--- src/rtl/spi_shift_master.sv ---
// SPI master for the serial shift-register chain: shifts an N-bit word out MSB first and captures N bits back.
// Latency: done pulses HALF*(2N+2) clk cycles after the accepting edge; all outputs are registered.
// Backpressure: start is sampled only while idle; start, tx_data and miso outside their sample points are ignored.
//
// Ports:
//   clk      system clock, all logic on its rising edge
//   nreset   synchronous active-low reset; aborts a transfer without a done pulse
//   start    transfer request, accepted only while busy is low
//   tx_data  word to send, captured on the accepting edge
//   busy     high from the accepting edge until the done edge
//   done     single-cycle pulse marking the end of a transfer
//   rx_data  last received word, updated only together with done
//   spi_clk  serial clock, idles low
//   mosi     serial data out, launched on spi_clk rising
//   miso     serial data in, sampled on spi_clk falling
//   cs_n     active-low transfer frame

module spi_shift_master #(
   parameter int N    = 8,   // transfer width in bits, at least 2
   parameter int HALF = 4    // clk cycles per spi_clk half-period, at least 4
) (
   input  logic         clk,
   input  logic         nreset,
   input  logic         start,
   input  logic [N-1:0] tx_data,
   output logic         busy,
   output logic         done,
   output logic [N-1:0] rx_data,
   output logic         spi_clk,
   output logic         mosi,
   input  logic         miso,
   output logic         cs_n
);

   localparam int PW = $clog2(HALF);
   localparam int BW = $clog2(N);

   localparam logic [PW-1:0] PHASE_LAST = PW'(HALF - 1);
   localparam logic [PW-1:0] PHASE_ONE  = PW'(1);
   localparam logic [BW-1:0] BIT_LAST   = BW'(N - 1);
   localparam logic [BW-1:0] BIT_ONE    = BW'(1);

   typedef enum logic [2:0] {
      S_IDLE,
      S_SETUP,
      S_HIGH,
      S_LOW,
      S_HOLD
   } state_t;

   state_t         state_q,    state_d;
   logic [PW-1:0]  phase_q,    phase_d;
   logic [BW-1:0]  bit_q,      bit_d;
   logic [N-1:0]   tx_shift_q, tx_shift_d;
   logic [N-1:0]   rx_shift_q, rx_shift_d;
   logic [N-1:0]   rx_data_q,  rx_data_d;
   logic           spi_clk_q,  spi_clk_d;
   logic           mosi_q,     mosi_d;
   logic           cs_n_q,     cs_n_d;
   logic           busy_q,     busy_d;
   logic           done_q,     done_d;

   logic           phase_last;

   // Every non-idle state lasts exactly HALF cycles; the counter restarts on each transition.
   assign phase_last = (phase_q == PHASE_LAST);

   // ------------------------------------------------------------------
   // State and output registers
   // ------------------------------------------------------------------
   always_ff @(posedge clk) begin
      if (!nreset) begin
         state_q    <= S_IDLE;
         phase_q    <= '0;
         bit_q      <= '0;
         tx_shift_q <= '0;
         rx_shift_q <= '0;
         rx_data_q  <= '0;
         spi_clk_q  <= 1'b0;
         mosi_q     <= 1'b0;
         cs_n_q     <= 1'b1;
         busy_q     <= 1'b0;
         done_q     <= 1'b0;
      end else begin
         state_q    <= state_d;
         phase_q    <= phase_d;
         bit_q      <= bit_d;
         tx_shift_q <= tx_shift_d;
         rx_shift_q <= rx_shift_d;
         rx_data_q  <= rx_data_d;
         spi_clk_q  <= spi_clk_d;
         mosi_q     <= mosi_d;
         cs_n_q     <= cs_n_d;
         busy_q     <= busy_d;
         done_q     <= done_d;
      end
   end

   // ------------------------------------------------------------------
   // Next-state and registered-output logic
   // ------------------------------------------------------------------
   always_comb begin
      state_d    = state_q;
      phase_d    = phase_q + PHASE_ONE;
      bit_d      = bit_q;
      tx_shift_d = tx_shift_q;
      rx_shift_d = rx_shift_q;
      rx_data_d  = rx_data_q;
      spi_clk_d  = spi_clk_q;
      mosi_d     = mosi_q;
      cs_n_d     = cs_n_q;
      busy_d     = busy_q;
      done_d     = 1'b0;

      case (state_q)
         S_IDLE: begin
            phase_d = '0;
            if (start) begin
               state_d    = S_SETUP;
               tx_shift_d = tx_data;
               rx_shift_d = '0;
               bit_d      = '0;
               busy_d     = 1'b1;
               cs_n_d     = 1'b0;
            end
         end

         // cs_n setup time before the first rising edge.
         S_SETUP: begin
            if (phase_last) begin
               state_d   = S_HIGH;
               phase_d   = '0;
               spi_clk_d = 1'b1;
               mosi_d    = tx_shift_q[N-1];
            end
         end

         // Falling edge: the chain had a full half-period after the rising
         // edge to update miso, so the value present now is the settled bit.
         S_HIGH: begin
            if (phase_last) begin
               state_d    = S_LOW;
               phase_d    = '0;
               spi_clk_d  = 1'b0;
               rx_shift_d = {rx_shift_q[N-2:0], miso};
            end
         end

         // mosi is held through LOW so a synchronised receiver sees it
         // stable well after the falling edge. The next bit is launched from
         // tx_shift_q[N-2] because the shift happens on this same edge.
         S_LOW: begin
            if (phase_last) begin
               phase_d    = '0;
               tx_shift_d = {tx_shift_q[N-2:0], 1'b0};
               bit_d      = bit_q + BIT_ONE;
               if (bit_q == BIT_LAST) begin
                  state_d = S_HOLD;
               end else begin
                  state_d   = S_HIGH;
                  spi_clk_d = 1'b1;
                  mosi_d    = tx_shift_q[N-2];
               end
            end
         end

         // cs_n hold time after the last falling edge, then close the frame.
         S_HOLD: begin
            if (phase_last) begin
               state_d   = S_IDLE;
               phase_d   = '0;
               cs_n_d    = 1'b1;
               mosi_d    = 1'b0;
               busy_d    = 1'b0;
               done_d    = 1'b1;
               rx_data_d = rx_shift_q;
            end
         end

         default: begin
            state_d   = S_IDLE;
            phase_d   = '0;
            spi_clk_d = 1'b0;
            mosi_d    = 1'b0;
            cs_n_d    = 1'b1;
            busy_d    = 1'b0;
         end
      endcase
   end

   assign busy    = busy_q;
   assign done    = done_q;
   assign rx_data = rx_data_q;
   assign spi_clk = spi_clk_q;
   assign mosi    = mosi_q;
   assign cs_n    = cs_n_q;

endmodule

--- config.mk ---
export PLATFORM = asap7
export DESIGN_NAME = spi_shift_master
export DESIGN_NICKNAME = d
export VERILOG_FILES = /design/src/rtl/spi_shift_master.sv
export SDC_FILE = /design/constraint.sdc
export NUM_CORES = 1
export LEC_CHECK = 0
export BUFFER_PORTS_ARGS = -buffer_cell BUFx2_ASAP7_75t_R
export CORE_UTILIZATION = 58
export CORNER = BC
export CTS_CLUSTER_DIAMETER = 30
export DETAILED_ROUTE_END_ITERATION = 10
export PLACE_DENSITY = 0.92
export SYNTH_ARGS = -nofsm -noshare
export SYNTH_HDL_FRONTEND = slang
export SYNTH_SLANG_ARGS = --single-unit
--- constraint.sdc ---
# times in ps, capacitances in fF
create_clock -name clk -period 190 [get_ports clk]
set_input_delay 28.5 -clock clk [delete_from_list [all_inputs] [get_ports clk]]
set_output_delay 28.5 -clock clk [all_outputs]
set_load 2 [all_outputs]
==> qor.yml, run 1 <==
global_route:
  track_usage_pct: 6.674
  grt_pass1_vias: 1624
  grt_start_max_net_pins: 31
  gr-total-overflow: 0
  grt_pass1_wl_um: 675
place:
  globalplace.congestion: 0.4922
  io_buffers: 24
  dp_hpwl_um: 292.8
clocking:
  cts_hold_buf: 0
  cts_setup_buffers: 0
  numCtsBuffers: 5
  cts_root_buffer: "BUFx2"
  cts_resized: 0
  clk_path_buf_depth: 2
  clk_pin_slew_ps: 25
  htreeDepth: 2
  clock_sinks: 37
  cts_tree: "built"
  clk_latency_ps: 38
timing:
  tns_ps: 0
  post-route-period-util_pct: 97.58
  finalHoldViolCount: 0
  setup_viol: 0
  rsz0062_at_grt: "no"
  fmax_mhz: 5394
  relSlewSlack_pct: 79.04
  fin_crit_ps: 185.4
  worst_pin_slew_ps: 67.06
  maxSlewViolCount: 0
  finClkSkew_ps: 3.100
critical_path:
  critPathKind: "reg -> reg"
  r2r_slack_ps: 5
  arrival_ps: 216
  start_kind: "flop"
  reg2reg_to: "bit_q[2]"
  reg2regPathDepth: 6
  crit_fanout: 18
  reg2reg_from: "state_q[0]"
  endpoint_kind: "flop"
  crit_required_ps: 220
worst_hold_path:
  whs_endpoint: "tx_shift_q[0]"
  min_path_type: "in -> reg"
  hold-path-cell-count: 3
  hp-start: "tx_data[0]"
synthesis:
  yosysTopAreaCell: "DFFHQNx1"
  synth.area.top_cells: "DFFHQNx1, OA211x2, NAND2x1"
  synth.yosys.seq_area_share_pct: 41.11
  ys_ff_latch: 37
  synthDistinctLibCells: 27
  syn-num-nets: 217
  synth_cells: 205
  ys.warnings.count: 1
  synth_top_area_share_pct: 41.11
  syn-mean-instance-area_um2: 0.1280
  netlist_area_um2: 26.24
power:
  switching_share_pct: 25.36
  p_comb_share_pct: 10.3
  cellPowerDensity_nw_per_um2: 17390
  internal_power_uw: 383.9
  p_switching_uw: 130.4
  pwr-share-seq_pct: 59.6
  p_leak_uw: 0.01968
  clock_power_share_pct: 30.1
  ir_worst_vdd_uv: 4994
detailed_routing:
  wl_m4_um: 23
  wl_per_cell_um: 1.411
  drc: 0
  drt_wl_total_um: 398
  drt_iter0_drc: 40
  drt-m2-wl_um: 163
  drtAntennaViolNets: 0
  avgViaCountPerCell: 6.270
  dr.pass1.iters: 3
  wl_m3_um: 190
  vias: 1768
floorplanning:
  core_area_um2: 43.39
  die_x_um: 8.726
  dieArea_um2: 76.14
  rows: 24
  die_y_um: 8.726
  io_pins: 25
  initial_core_util_pct: 60.48
layout:
  antenna_cells: 0
  area_growth_syn_to_layout_pct: 12.72
  post-route-util_pct: 68.18
  fin_nets: 245
  drive_gt1_share_pct: 38.46
  num-fill-cells: 216
flow_run:
  drv_cap: 0
status:
  status: "completed"
==> cell families (layout without fill, tap and decap cells) <==
logic type	count (synthesis)	in the layout	share of synthesized area (%)
flip-flops	37	37	41.11
XOR/XNOR	1	1	0.6111
AND/OR/NAND/NOR	74	74	26.22
AO/OA/AOI/OAI	52	52	21.50
buffers and inverters	41	70	10.56
==> final cells by class <==
class                           count  area, um^2  share of cell area, %
Multi-Input combinational cell    127       12.68                  42.88
Sequential cell                    37       10.79                  36.47
Timing Repair Buffer               36       2.916                  9.857
Tap cell                           48       1.400                  4.731
Inverter                           26       1.166                  3.943
Clock buffer                        7      0.5540                  1.873
Clock inverter                      1     0.07290                 0.2464
==> metal layers <==
layer / global-route usage [%] / share of wire [%] / vias up
M6: 0 / 0 / 0
M1: - / - / 751
M4: 1.716 / 5.8 / 21
M5: 3.199 / 5.0 / 0
M7: 0 / 0 / -
M3: 12.35 / 48 / 83
M2: 15.41 / 41 / 913
==> through the flow <==
step / hold slack [ps] / total power, uW / std cells / area (um^2) / worst slack (ps)
finish: 13.92 / 514.3 / 282 / 29.58 / 4.602
global route: 12.72 / 525.6 / 282 / 29.58 / 0.4750
CTS: 13.11 / 514.9 / 282 / 29.58 / 6.655
detailed placement: 45.97 / 371.0 / 274 / 28.96 / 4.680
global placement: 45.24 / 370.2 / 274 / 28.96 / 7.269
floorplan: 42.83 / 363.5 / 205 / 26.24 / 16.02
==> Yosys cell counts, drive strengths merged <==
cell type  number
AND2           13
AND3           12
AND4            4
AND5            1
AO21           12
AO32            1
AO33            1
AOI21           2
BUF            15
DFFHQN         37
INV            26
NAND2          23
NAND3           1
NOR2            7
OA21            7
OA211          20
OAI21           9
OR2             1
OR3             3
OR4             9
XNOR2           1
==> registers in the layout (all words and copies together) (netlist names) <==
signal	cells
tx_shift_q	8
state_q	3
spi_clk	1
cs_n	1
done	1
rx_shift_q	8
busy	1
mosi	1
bit_q	3
phase_q	2
rx_data	8
==> worst max-delay path by stage <==
| stage | startpoint | end |
|---|---|---|
| after floorplan | state_q[1] | rx_shift_q[0] |
| after CTS | state_q[1] | bit_q[2] |
| after global placement | state_q[1] | tx_shift_q[1] |
| after detailed placement | state_q[1] | bit_q[2] |
| final | state_q[0] | bit_q[2] |
| after global routing | state_q[0] | bit_q[2] |
==> worst max-delay path, stage by stage, from the launching register on <==
cell and delay [ps]:
DFFHQNx1 57, BUFx3 25, NAND3x1 13, AO21x1 17
BUFx3 25, OA21x2 22, OA21x2 14
==> layout by cell type, fill, tap and decap left out, types with 2 or more instances in the layout <==
cell      netlist  layout
OA21x2          7       7
INVx3           1       2
BUFx2           6      30
OA211x2        20      20
NAND2x1        23      23
OR3x4           2       2
BUFx6f          3       2
AND3x1         12      12
AND2x2         13      13
NOR2x1          7       7
OR4x1           9       9
AO21x1         12      12
DFFHQNx1       37      37
BUFx3           4      10
INVx1          25      25
OAI21x1         9       9
AOI21x1         2       2
AND4x1          4       4
==> power by group through the flow <==
stage / clock network (uW) / registers, uW / logic [uW]
final: 155 / 306 / 53.0
after global routing: 163 / 307 / 55.5
after CTS: 156 / 306 / 52.9
after detailed placement: 0 / 318 / 52.8
after global placement: 0 / 318 / 52.1
after floorplan: 0 / 316 / 47.9
Note: power is estimated with default switching activity, not from simulation.
==> run 2: changes to the inputs <==
--- a/config.mk
+++ b/config.mk
@@ -6,11 +6,12 @@
 export NUM_CORES = 1
 export LEC_CHECK = 0
 export BUFFER_PORTS_ARGS = -buffer_cell BUFx2_ASAP7_75t_R
-export CORE_UTILIZATION = 58
+export CORE_UTILIZATION = 40
 export CORNER = BC
 export CTS_CLUSTER_DIAMETER = 30
 export DETAILED_ROUTE_END_ITERATION = 10
-export PLACE_DENSITY = 0.92
+export PLACE_DENSITY = 0.71
+export RECOVER_POWER = 50
 export SYNTH_ARGS = -nofsm -noshare
 export SYNTH_HDL_FRONTEND = slang
 export SYNTH_SLANG_ARGS = --single-unit
==> qor.yml, run 2 (same netlist as run 1, synthesis figures left out) <==
flow_run:
  drv_cap: 0
clocking:
  htreeDepth: 2
  numCtsBuffers: 5
  clk_pin_slew_ps: 27
  cts_setup_buffers: 0
  cts_root_buffer: "BUFx2"
  cts_resized: 0
  cts_hold_buf: 0
  cts_tree: "built"
  clk_path_buf_depth: 2
  clock_sinks: 37
  clk_latency_ps: 39
critical_path:
  slowest_delay_ps: 58
  arrival_ps: 213
  critPathKind: "reg -> reg"
  crit_fanout: 10
  start_kind: "flop"
  cp_cell_sequence: "BUFx2 > NAND2x1 > OA211x2 > AND5x1 > AO21x1"
  endpoint_kind: "flop"
  r2r_slack_ps: 9
  reg2regPathDepth: 5
  reg2reg_to: "mosi"
  reg2reg_from: "state_q[1]"
  crit_required_ps: 222
  slowest_stage: "DFFHQNx1"
floorplanning:
  dieArea_um2: 102.0
  core_area_um2: 63.00
  die_x_um: 10.10
  initial_core_util_pct: 41.66
  die_y_um: 10.10
  io_pins: 25
  rows: 29
timing:
  finClkSkew_ps: 3.379
  post-route-period-util_pct: 95.37
  fin_crit_ps: 181.2
  relSlewSlack_pct: 75.44
  maxSlewViolCount: 0
  worst_pin_slew_ps: 78.59
  setup_viol: 0
  fmax_mhz: 5518
  tns_ps: 0
  rsz0062_at_grt: "no"
  finalHoldViolCount: 0
layout:
  post-route-util_pct: 48.67
  area_growth_syn_to_layout_pct: 16.83
  final_common_cell: "DFFHQNx1"
  fin_nets: 247
  mostFrequentLayoutCells: "DFFHQNx1, BUFx2, INVx1, NAND2x1, OA211x2"
  final_design_area_no_fill_um2: 30.66
  drive_gt1_share_pct: 38.98
  antenna_cells: 0
detailed_routing:
  dr.pass1.iters: 2
  drc: 0
  avgViaCountPerCell: 6.105
  wl_per_cell_um: 1.398
  drt_iter0_drc: 46
  drtAntennaViolNets: 0
  vias: 1795
  drt_wl_total_um: 411
place:
  place_area_um2: 29.42
  io_buffers: 24
  dp_hpwl_um: 295.7
  globalplace.congestion: 0.5313
power:
  pwr-share-seq_pct: 47.5
  clock_power_share_pct: 43.7
  ir_worst_vdd_uv: 4552
  switching_share_pct: 21.40
  p_comb_share_pct: 8.8
  internal_power_uw: 504.6
  cellPowerDensity_nw_per_um2: 20940
  p_leak_uw: 0.02038
  p_switching_uw: 137.4
worst_hold_path:
  hp-start: "tx_data[0]"
  min_path_type: "in -> reg"
  hold-path-cell-count: 3
  whs_endpoint: "tx_shift_q[0]"
status:
  status: "completed"
global_route:
  gr-total-overflow: 0
  track_usage_pct: 5.367
  grt_pass1_vias: 1663
  grt_start_max_net_pins: 36
  grt_pass1_wl_um: 701
run 2: changes by cell type in the layout (fill, tap and decap cells not counted):
cell    delta
BUFx24     +1
BUFx4f     -1
BUFx12     +2
INVx3      -1
BUFx2      +1
run 2: worst max-delay path by stage:
stage / from / endpoint / slack (ps) / cells after the start
after floorplan: state_q[1] / rx_shift_q[0] / 16 / 5
after global placement: state_q[1] / bit_q[2] / 11 / 6
after detailed placement: state_q[1] / bit_q[2] / 10 / 6
after CTS: state_q[1] / bit_q[2] / 10 / 6
after global routing: state_q[1] / bit_q[2] / 2 / 6
final: state_q[1] / mosi / 9 / 5
run 2: routing by layer:
metal / wire length [um] / GRT usage (%)
M6: 0 / 0
M3: 186 / 9.490
M5: 20 / 2.409
M7: 0 / 0
M2: 172 / 12.42
M4: 32 / 2.109
run 2: power groups by stage:
| stage | sequential [uW] | combinational (uW) | clock, uW |
|---|---|---|---|
| global route | 306 | 59.9 | 292 |
| global placement | 317 | 56.4 | 0 |
| floorplan | 316 | 47.9 | 0 |
| finish | 305 | 56.8 | 280 |
| CTS | 305 | 57.0 | 283 |
| detailed placement | 316 | 56.7 | 0 |
run 2: area by class of cell:
type                            count  area (um^2)
Timing Repair Buffer               38        3.062
Clock buffer                        8        1.268
Inverter                           26        1.166
Tap cell                           58        1.691
Sequential cell                    37        10.79
Multi-Input combinational cell    127        12.68
Fill cell                         332        32.34
run 2: worst max-delay path: cells and delay by family, from the launching register on:
kind | cells | cell delay [ps]
buffers and inverters | 1 | 32
AO/OA/AOI/OAI | 2 | 36
flip-flops | 1 | 58
AND/OR/NAND/NOR | 2 | 47
run 2: stage by stage:
stage / hold WS (ps) / power (uW) / std cells / worst slack (ps)
final: 12.57 / 642.0 / 294 / 8.788
after global routing: 10.73 / 657.1 / 294 / 1.698
after CTS: 11.55 / 645.4 / 294 / 9.603
after detailed placement: 45.77 / 373.1 / 286 / 9.502
after global placement: 45.31 / 373.1 / 286 / 10.88
after floorplan: 42.83 / 363.5 / 205 / 16.02
==> run 3: changes to the inputs <==
==> constraint.sdc (replaced) <==
# times in ps, capacitances in fF
create_clock -name clk -period 190 [get_ports clk]
set_input_delay 0 -clock clk [delete_from_list [all_inputs] [get_ports clk]]
set_output_delay 0 -clock clk [all_outputs]
set_load 2 [all_outputs]
==> qor.yml, run 3 (same netlist as run 1, synthesis figures left out) <==
status:
  status: "completed"
clocking:
  clk_pin_slew_ps: 28
  cts_root_buffer: "BUFx2"
  cts_tree: "built"
  clk_latency_ps: 39
  cts_resized: 0
  clk_path_buf_depth: 2
  numCtsBuffers: 5
  cts_setup_buffers: 0
  cts_hold_buf: 15
  htreeDepth: 2
  clock_sinks: 37
critical_path:
  crit_fanout: 10
  critPathKind: "reg -> reg"
  reg2regPathDepth: 5
  crit_required_ps: 222
  start_kind: "flop"
  endpoint_kind: "flop"
  arrival_ps: 214
timing:
  setup_viol: 0
  worst_pin_slew_ps: 92.27
  fmax_mhz: 5473
  maxSlewViolCount: 0
  fin_crit_ps: 182.7
  setup_ws_ps: 7.297
  worst_hold_slack_ps: 3.999
  rsz0062_at_grt: "no"
  post-route-period-util_pct: 96.16
  finalHoldViolCount: 0
  tns_ps: 0
  finClkSkew_ps: 4.089
  relSlewSlack_pct: 71.17
layout:
  mostFrequentLayoutCells: "BUFx2, DFFHQNx1, INVx1, NAND2x1, OA211x2"
  num-fill-cells: 326
  drive_gt1_share_pct: 42.40
  area_growth_syn_to_layout_pct: 19.61
  fin_nets: 261
  final_design_area_no_fill_um2: 31.39
  post-route-util_pct: 49.83
  final_common_cell: "BUFx2"
  antenna_cells: 0
power:
  pwr-share-seq_pct: 51.4
  p_comb_share_pct: 10.7
  clock_power_share_pct: 37.9
  cellPowerDensity_nw_per_um2: 18900
  internal_power_uw: 453.9
  switching_share_pct: 23.50
  p_switching_uw: 139.4
  ir_worst_vdd_uv: 5149
  p_leak_uw: 0.02068
place:
  pre_cts_slack_ps: 9.079
  io_buffers: 24
  place_area_um2: 29.34
  globalplace.congestion: 0.5316
  dp_hpwl_um: 298.1
worst_hold_path:
  min_path_type: "in -> reg"
  hold-path-cell-count: 4
flow_run:
  drv_cap: 0
global_route:
  grt_pass1_vias: 1762
  grt_start_max_net_pins: 41
  gr-total-overflow: 0
  grt_pass1_wl_um: 715
  track_usage_pct: 5.396
detailed_routing:
  drt_iter0_drc: 28
  drtAntennaViolNets: 0
  dr.pass1.iters: 2
  vias: 1847
  drt_wl_total_um: 416
  avgViaCountPerCell: 5.997
  drc: 0
  wl_per_cell_um: 1.351
floorplanning:
  io_pins: 25
  initial_core_util_pct: 41.66
  die_y_um: 10.10
  rows: 29
  core_area_um2: 63.00
  dieArea_um2: 102.0
  die_x_um: 10.10
[run 3: cell count changes in the layout (fill, tap and decap cells not counted)]
| cell | before | now |
|---|---|---|
| BUFx12 | 2 | 0 |
| BUFx2 | 31 | 46 |
| BUFx3 | 10 | 9 |
| BUFx4f | 0 | 1 |
| INVx3 | 1 | 2 |
[run 3: path summary, 6_finish.rpt]
kind,from,to,slack [ps]
setup reg to reg,state_q[1],mosi,7
hold / removal,tx_data[2],tx_shift_q[2],4
hold reg to reg,rx_shift_q[7],rx_shift_q[7],50
setup / recovery,state_q[1],mosi,7
[run 3: power groups by stage]
stage | sequential [uW] | clock (uW) | combinational [uW]
after global placement | 317 | 0 | 55.9
after CTS | 305 | 228 | 63.3
after floorplan | 316 | 0 | 47.9
final | 305 | 225 | 63.3
after detailed placement | 316 | 0 | 56.3
after global routing | 306 | 235 | 66.5
[run 3: worst max-delay path, cell delays in order (launching register included)]
cell and delay, ps:
DFFHQNx1 58, BUFx2 31, NAND2x1 17, OA211x2 24
AND5x1 30, AO21x1 13
[run 3: cell type report]
cell class                      instances  area (um^2)  area share (%)
Inverter                               26        1.166           3.716
Sequential cell                        37        10.79           34.37
Timing Repair Buffer                   52        4.068           12.96
Clock buffer                            7       0.9185           2.926
Tap cell                               58        1.691           5.388
Multi-Input combinational cell        127        12.68           40.41
Clock inverter                          1      0.07290          0.2322
[run 3: routing by layer]
layer / global-route usage (%) / vias up / routed length [um]
M7: 0 / - / 0
M6: 0 / 0 / 0
M5: 2.367 / 0 / 22
M4: 1.865 / 22 / 24
M3: 9.925 / 66 / 190
M2: 12.32 / 976 / 179
M1: - / 783 / -
[run 3: through the flow]
| stage | total power, uW | std cells |
|---|---|---|
| floorplan | 363.5 | 205 |
| global placement | 372.5 | 285 |
| detailed placement | 372.8 | 285 |
| CTS | 596.4 | 308 |
| global route | 607.0 | 308 |
| finish | 593.4 | 308 |
